$ cat config.mk
export PLATFORM = ihp-sg13g2
export DESIGN_NAME = lif_layer_seq
export DESIGN_NICKNAME = d
export VERILOG_FILES = /design/src/rtl/lif_layer_seq.sv
export SDC_FILE = /design/constraint.sdc
export NUM_CORES = 1
export LEC_CHECK = 0
export ABC_CLOCK_PERIOD_IN_PS = 2900
export BUFFER_PORTS_ARGS = -buffer_cell sg13g2_buf_2
export CELL_PAD_IN_SITES_DETAIL_PLACEMENT = 1
export CELL_PAD_IN_SITES_GLOBAL_PLACEMENT = 1
export CORE_MARGIN = 20
export CORE_UTILIZATION = 50
export DETAILED_ROUTE_END_ITERATION = 16
export PLACE_DENSITY = 0.9
export SETUP_SLACK_MARGIN = 0.05
export SLEW_MARGIN = 0
export SYNTH_ARGS = -nofsm -noshare
export SYNTH_HDL_FRONTEND = slang
export SYNTH_SLANG_ARGS = --single-unit
$ cat constraint.sdc
create_clock -name clk -period 2.9 [get_ports clk]
set_input_delay 0.29 -clock clk [delete_from_list [all_inputs] [get_ports clk]]
set_output_delay 0.29 -clock clk [all_outputs]
set_load 0.01 [all_outputs]
$ cat src/rtl/lif_layer_seq.sv
// lif_layer_seq: time-multiplexed layer of leaky integrate-and-fire neurons.
//
// One timestep walks every neuron in turn. For each neuron the shared weight
// store is read once per input, the weights of active inputs are summed, and a
// single update cycle applies refractory, saturating integration, leak and
// threshold. When all neurons are done the spike vector is published.
//
// Ports:
//   clk, rst              clock (rising edge), asynchronous active-low reset
//   step_valid/step_ready handshake starting one timestep; spike_in sampled on accept
//   spike_in              input spike vector
//   clear_state           in IDLE, clears potentials, refractory counters, spiked flags
//   spike_out/spike_valid spike vector of the last step, one-cycle valid pulse
//   busy                  high while a step is in progress
//   mem_addr/mem_din/
//   mem_wen/mem_dout      host access to the weight store ({neuron, input} address)
module lif_layer_seq #(
  parameter int unsigned                 WEIGHT_SIZE       = 32,
  parameter int unsigned                 POT_SIZE          = 2 * WEIGHT_SIZE,
  parameter logic signed [POT_SIZE-1:0]  THRESH            = POT_SIZE'(15),
  parameter logic signed [POT_SIZE-1:0]  RESET             = '0,
  parameter logic signed [POT_SIZE-1:0]  LEAK              = '0,
  parameter int unsigned                 REFRAC            = 5,
  parameter int unsigned                 NUM_INPUTS        = 4,
  parameter int unsigned                 NUM_NEURONS       = 1,
  parameter int unsigned                 SINGLE_SPIKE      = 0,
  parameter int unsigned                 WEIGHT_ADDR_WIDTH = 10,
  parameter int unsigned                 NEURON_ADDR_WIDTH = 28
) (
  input  logic                         clk,
  input  logic                         rst,
  input  logic                         step_valid,
  output logic                         step_ready,
  input  logic [NUM_INPUTS-1:0]        spike_in,
  input  logic                         clear_state,
  output logic [NUM_NEURONS-1:0]       spike_out,
  output logic                         spike_valid,
  output logic                         busy,
  input  logic [NEURON_ADDR_WIDTH-1:0] mem_addr,
  input  logic [WEIGHT_SIZE-1:0]       mem_din,
  input  logic                         mem_wen,
  output logic [WEIGHT_SIZE-1:0]       mem_dout
);

  localparam int unsigned DEPTH = NUM_NEURONS * NUM_INPUTS;
  localparam int unsigned MAW   = (DEPTH > 1) ? $clog2(DEPTH) : 1;
  localparam int unsigned NW    = (NUM_NEURONS > 1) ? $clog2(NUM_NEURONS) : 1;
  localparam int unsigned KW    = $clog2(NUM_INPUTS + 1);
  localparam int unsigned RW    = (REFRAC > 0) ? $clog2(REFRAC + 1) : 1;
  localparam int unsigned NIW   = NEURON_ADDR_WIDTH - WEIGHT_ADDR_WIDTH;

  localparam logic [KW-1:0] KLast = KW'(NUM_INPUTS);
  localparam logic [NW-1:0] NLast = NW'(NUM_NEURONS - 1);

  localparam logic signed [POT_SIZE-1:0] PotMax = {1'b0, {(POT_SIZE - 1){1'b1}}};
  localparam logic signed [POT_SIZE-1:0] PotMin = {1'b1, {(POT_SIZE - 1){1'b0}}};

  localparam logic [1:0] StIdle   = 2'd0;
  localparam logic [1:0] StAccum  = 2'd1;
  localparam logic [1:0] StUpdate = 2'd2;
  localparam logic [1:0] StDone   = 2'd3;

  // Signed add clamped to the potential range.
  function automatic logic signed [POT_SIZE-1:0] sat_add(input logic signed [POT_SIZE-1:0] a,
                                                         input logic signed [POT_SIZE-1:0] b);
    logic [POT_SIZE:0] s;
    s = {a[POT_SIZE-1], a} + {b[POT_SIZE-1], b};
    if (s[POT_SIZE] != s[POT_SIZE-1]) begin
      return s[POT_SIZE] ? PotMin : PotMax;
    end
    return s[POT_SIZE-1:0];
  endfunction

  // Weight store (not reset) and per-neuron state.
  logic [WEIGHT_SIZE-1:0]       mem [DEPTH];
  logic signed [POT_SIZE-1:0]   pot_q [NUM_NEURONS];
  logic [RW-1:0]                ref_q [NUM_NEURONS];
  logic                         spiked_q [NUM_NEURONS];

  logic [1:0]                   state_q, state_d;
  logic [NW-1:0]                n_q;
  logic [KW-1:0]                k_q;
  logic signed [POT_SIZE-1:0]   acc_q;
  logic [WEIGHT_SIZE-1:0]       w_rd_q;
  logic                         hit_q;
  logic [NUM_INPUTS-1:0]        spike_in_q;
  logic [NUM_NEURONS-1:0]       spike_vec_q;
  logic [NUM_NEURONS-1:0]       spike_out_q;
  logic                         spike_valid_q;
  logic [WEIGHT_SIZE-1:0]       mem_dout_q;

  assign busy        = (state_q != StIdle);
  assign step_ready  = (state_q == StIdle) && !clear_state;
  assign spike_out   = spike_out_q;
  assign spike_valid = spike_valid_q;
  assign mem_dout    = mem_dout_q;

  // Host address decode.
  logic [NIW-1:0]               h_neuron;
  logic [WEIGHT_ADDR_WIDTH-1:0] h_input;
  logic                         h_ok;
  logic [MAW-1:0]               h_idx;

  always_comb begin
    h_neuron = mem_addr[NEURON_ADDR_WIDTH-1:WEIGHT_ADDR_WIDTH];
    h_input  = mem_addr[WEIGHT_ADDR_WIDTH-1:0];
    h_ok     = (32'(h_neuron) < NUM_NEURONS) && (32'(h_input) < NUM_INPUTS);
    h_idx    = MAW'(32'(h_neuron) * NUM_INPUTS + 32'(h_input));
  end

  // Internal read port used during ACCUM. k_q == KLast is the drain cycle
  // where the last read's data is summed and no new read is issued.
  logic [MAW-1:0]            rd_idx;
  logic                      rd_ok;
  logic [NUM_INPUTS-1:0]     spike_sh;
  logic signed [POT_SIZE-1:0] w_ext;

  always_comb begin
    rd_idx   = MAW'(32'(n_q) * NUM_INPUTS + 32'(k_q));
    rd_ok    = (k_q != KLast);
    spike_sh = spike_in_q >> k_q;
    w_ext    = {{(POT_SIZE - WEIGHT_SIZE){w_rd_q[WEIGHT_SIZE-1]}}, w_rd_q};
  end

  // Neuron update for the neuron currently selected by n_q.
  logic signed [POT_SIZE-1:0] cur_pot, integ, leaked, upd_pot;
  logic signed [POT_SIZE:0]   integ_w, leak_lim;
  logic [RW-1:0]              cur_ref, upd_ref;
  logic                       cur_spk, upd_spk, upd_fire, can_fire;

  always_comb begin
    cur_pot  = pot_q[n_q];
    cur_ref  = ref_q[n_q];
    cur_spk  = spiked_q[n_q];
    integ    = sat_add(cur_pot, acc_q);
    integ_w  = {integ[POT_SIZE-1], integ};
    // RESET+LEAK formed one bit wider so the comparison cannot overflow.
    leak_lim = {RESET[POT_SIZE-1], RESET} + {LEAK[POT_SIZE-1], LEAK};
    if (integ_w > leak_lim) begin
      leaked = integ - LEAK;
    end else if (integ > RESET) begin
      leaked = RESET;
    end else begin
      leaked = integ;
    end
    can_fire = (leaked >= THRESH) && !((SINGLE_SPIKE != 0) && cur_spk);

    upd_pot  = leaked;
    upd_ref  = '0;
    upd_spk  = cur_spk;
    upd_fire = 1'b0;
    if (cur_ref != '0) begin
      upd_pot = RESET;
      upd_ref = cur_ref - 1'b1;
    end else if (can_fire) begin
      upd_pot  = RESET;
      upd_ref  = RW'(REFRAC);
      upd_spk  = 1'b1;
      upd_fire = 1'b1;
    end
  end

  always_comb begin
    state_d = state_q;
    case (state_q)
      StIdle:   if (step_ready && step_valid) state_d = StAccum;
      StAccum:  if (k_q == KLast) state_d = StUpdate;
      StUpdate: state_d = (n_q == NLast) ? StDone : StAccum;
      StDone:   state_d = StIdle;
      default:  state_d = StIdle;
    endcase
  end

  always_ff @(posedge clk) begin
    if (mem_wen && !busy && h_ok) begin
      mem[h_idx] <= mem_din;
    end
  end

  always_ff @(posedge clk or negedge rst) begin
    if (!rst) begin
      state_q       <= StIdle;
      n_q           <= '0;
      k_q           <= '0;
      acc_q         <= '0;
      w_rd_q        <= '0;
      hit_q         <= 1'b0;
      spike_in_q    <= '0;
      spike_vec_q   <= '0;
      spike_out_q   <= '0;
      spike_valid_q <= 1'b0;
      mem_dout_q    <= '0;
      for (int j = 0; j < int'(NUM_NEURONS); j++) begin
        pot_q[j]    <= RESET;
        ref_q[j]    <= '0;
        spiked_q[j] <= 1'b0;
      end
    end else begin
      state_q       <= state_d;
      spike_valid_q <= (state_q == StDone);
      mem_dout_q    <= (!busy && h_ok) ? mem[h_idx] : '0;
      case (state_q)
        StIdle: begin
          if (clear_state) begin
            for (int j = 0; j < int'(NUM_NEURONS); j++) begin
              pot_q[j]    <= RESET;
              ref_q[j]    <= '0;
              spiked_q[j] <= 1'b0;
            end
          end else if (step_valid) begin
            spike_in_q  <= spike_in;
            n_q         <= '0;
            k_q         <= '0;
            acc_q       <= '0;
            spike_vec_q <= '0;
          end
        end
        StAccum: begin
          k_q    <= k_q + 1'b1;
          w_rd_q <= rd_ok ? mem[rd_idx] : '0;
          hit_q  <= rd_ok && spike_sh[0];
          // Data read in the previous cycle arrives now.
          if ((k_q != '0) && hit_q) begin
            acc_q <= sat_add(acc_q, w_ext);
          end
        end
        StUpdate: begin
          pot_q[n_q]       <= upd_pot;
          ref_q[n_q]       <= upd_ref;
          spiked_q[n_q]    <= upd_spk;
          spike_vec_q[n_q] <= upd_fire;
          if (n_q != NLast) begin
            n_q   <= n_q + 1'b1;
            k_q   <= '0;
            acc_q <= '0;
          end
        end
        StDone: begin
          spike_out_q <= spike_vec_q;
        end
        default: ;
      endcase
    end
  end

endmodule

==> qor.yml <==
cts-buffers-inserted: 51
gp_congestion: 0.558
final.period_utilization_pct: 117
placeableCoreArea_um2: 88300
multi_input_area_um2: 24800
vias: 29900
num-nets-final: 3582
worstPathCellList: "buf_8 > a21oi_1 > nor3_1 > a221oi_1 > buf_2 > buf_1 > buf_1 > nand2b_1 > a21oi_1 > a221oi_1 > nand3_1 > buf_1 > a21o_1 > a21oi_2 > a21oi_1 > nand4_1 > nor4_2 > nor2_2 > buf_8 > buf_2 > o21ai_1"
cts_tree: "done"
antenna_found_initial: 1
path_clk_slew_ps: 30
ctsHoldBuffers: 0
die_area_um2: 116000
yosysWarnings: 1
required_ps: 3040
end_kind: "register"
setup_viol: 118
grt_max_degree: 9
worstPathArrival_ps: 3540
diodes: 0
rows: 78
peakVddDrop_v: 0.00697
finalClockSkew_ps: 19.6
wl_per_cell_um: 49.1
cp-start-kind: "register"
grt_pass1_vias: 26400
seqCellArea_um2: 16500
crit_slowest_cell: "a221oi_1"
numPortBuffers: 104
worstSetupPathType: "register to register"
ys_ff_latch: 336
ant_nets: 0
wl_um: 173000
clock_latency_ps: 300
drtIter0Drc: 3973
r2r-start: "acc_q[32]$_DFFE_PN0P_"
cp_max_fo: 7
drv_fanout: 0
hold_depth: 2
ioPinCount: 105
grtUsageTotal_pct: 16.7
chipHeight_um: 340
hold_path_startpoint: "spike_in[3]"
cap_viol_max_count: 0
grt_overflow: 0
drive_above_1_share_pct: 11.1
rr_endpoint: "pot_q[35]$_DFFE_PN0P_"
cts_root_buf: "buf_16"
most-common-layout-cells: "505 x buf_1, 317 x o21ai_1, 292 x dfrbpq_1"
die_w_um: 340
pre_cts_ws_ps: -353
path_depth: 21
synthFlopType: "dfrbpq_1"
place_hpwl_um: 96300
clock_sinks: 336
syn_area_per_cell_um2: 15.0
status: "complete, but fails checks"
leakage_uw: 2.19
layout_setup_ws_ps: -502
worstMarginPinSlew_ps: 860
nFillCells: 5918
hp-class: "input pin to register"
area_growth_pct: 14.6
ctsHtreeMaxLevel: 3
slew_headroom_pct: 65.7
reg2reg_slack_ps: -500
synth_cell_types: 39
cp_slowest_stage_delay_ps: 230
failed_checks: "negative setup slack"
mostFrequentLayoutCell: "buf_1"
reg2reg_depth: 21
drc_errors: 0
fmaxAchievable_mhz: 294
taps: 0
whs_endpoint: "spike_in_q[3]$_DFFE_PN0P_"
syn_inst: 3003
final_max_slew_viol_count: 0
design_power_total_uw: 17100
period_needed_ps: 3400
netlist_area_um2: 45000
yosysSeqAreaShare_pct: 36.6
path_delay_family: "compound AO/OA/AOI/OAI gates"
dr.pass1.iters: 5
cts_max_path_buffers: 3
vias_per_cell: 8.50
hold_viol: 0
power_density_nw_per_um2: 332
grt_pass1_wl_um: 221000
crit_buf_inv: 7
start_util_pct: 50.9
rsz0062_at_grt: "yes"
timing repair:
item / in CTS / in global routing
gates resized for setup: 96 / 85
cloned: 0 / 0
setup buffers: 111 / 101
setup endpoints to repair: 119 / 124
pin swaps: 98 / 138
layer usage:
metal	wire [µm]	share of wire, %	vias up	GRT usage (%)
Metal5	886	0.51	-	0.00879
Metal4	33000	19	144	4.40
Metal3	63500	37	3439	22.2
Metal2	75400	44	14700	42.7
Metal1	-	-	11600	-
worst max-delay path by stage:
stage                                  endpoint             startpoint
after floorplan           pot_q[48]$_DFFE_PN0P_  pot_q[31]$_DFFE_PN0P_
after global placement    pot_q[26]$_DFFE_PN0P_  pot_q[32]$_DFFE_PN0P_
after detailed placement   pot_q[9]$_DFFE_PN0P_  acc_q[33]$_DFFE_PN0P_
after CTS                 pot_q[60]$_DFFE_PN0P_  pot_q[15]$_DFFE_PN0P_
after global routing      pot_q[35]$_DFFE_PN0P_  acc_q[32]$_DFFE_PN0P_
final                     pot_q[35]$_DFFE_PN0P_  acc_q[32]$_DFFE_PN0P_
cells in the mapped netlist, types with 4 or more instances:
| master | count | share of area (%) |
|---|---|---|
| nor2b_1 | 31 | 0.63 |
| nor4_1 | 30 | 0.73 |
| and2_1 | 93 | 1.9 |
| a221oi_1 | 41 | 1.3 |
| dfrbpq_1 | 336 | 37 |
| nor2_1 | 218 | 3.5 |
| nand3_1 | 71 | 1.4 |
| a22oi_1 | 90 | 2.2 |
| or3_1 | 10 | 0.28 |
| buf_1 | 246 | 4.0 |
| a21oi_1 | 187 | 3.8 |
| mux4_1 | 65 | 5.5 |
| or4_1 | 14 | 0.45 |
| mux2_1 | 152 | 6.1 |
| buf_2 | 82 | 1.7 |
| or2_1 | 40 | 0.81 |
| buf_8 | 9 | 0.47 |
| xor2_1 | 74 | 2.4 |
| nor4_2 | 10 | 0.48 |
| inv_1 | 122 | 1.5 |
| buf_4 | 38 | 1.2 |
| nand2b_1 | 32 | 0.65 |
| a21o_1 | 97 | 2.7 |
| and4_1 | 10 | 0.32 |
| nand4_1 | 48 | 1.2 |
| nand3b_1 | 11 | 0.31 |
| o21ai_1 | 317 | 6.4 |
| nand2_1 | 283 | 4.6 |
| nor3_1 | 79 | 1.6 |
| xnor2_1 | 116 | 3.7 |
| and3_1 | 38 | 1.1 |
| a21oi_2 | 4 | 0.13 |
layout make-up:
class,instances,share of cell area [%]
Clock buffer,57,5.02
Inverter,122,1.29
Multi-Input combinational cell,2167,48.2
Sequential cell,336,32.1
Tie cell,128,1.80
Timing Repair Buffer,707,11.6
cells by family after synthesis:
group                     share of synthesized area, %
other                                           0.0161
DFF                                               36.6
buffers and inverters                             9.00
AOI/OAI and AO/OA                                 16.5
and+or+nand+nor                                   20.1
xor gates and xnor gates                          6.13
muxes                                             11.6
registers in the layout (all words and copies together), names as in the netlist, 3 cells and up:
signal / cells
k_q: 3
mem_dout: 32
spike_in_q: 4
pot_q: 64
ref_q: 3
w_rd_q: 32
acc_q: 64
mem: 128
power breakdown:
group	switching (µW)	total, µW	internal, µW
registers	401	7160	6760
logic	3280	5370	2090
clock network	1690	4560	2860
per-stage QoR:
| stage | instance area, µm² | hold WS (ps) | cells | util, % | TNS, ps |
|---|---|---|---|---|---|
| 2_1_floorplan | 45900 | 263 | 3130 | - | 0 |
| 5_1_grt | 51500 | 126 | 3517 | 58.3 | -37160 |
| 4_1_cts | 50400 | 145 | 3422 | 57.0 | 0 |
| 3_5_place_dp | 46600 | 311 | 3254 | 52.7 | -18630 |
| 6_report | 51500 | 211 | 3517 | 58.3 | -31780 |
| 3_3_place_gp | 46600 | 297 | 3254 | 52.7 | -12540 |
Power figures use the tool's default switching activity.
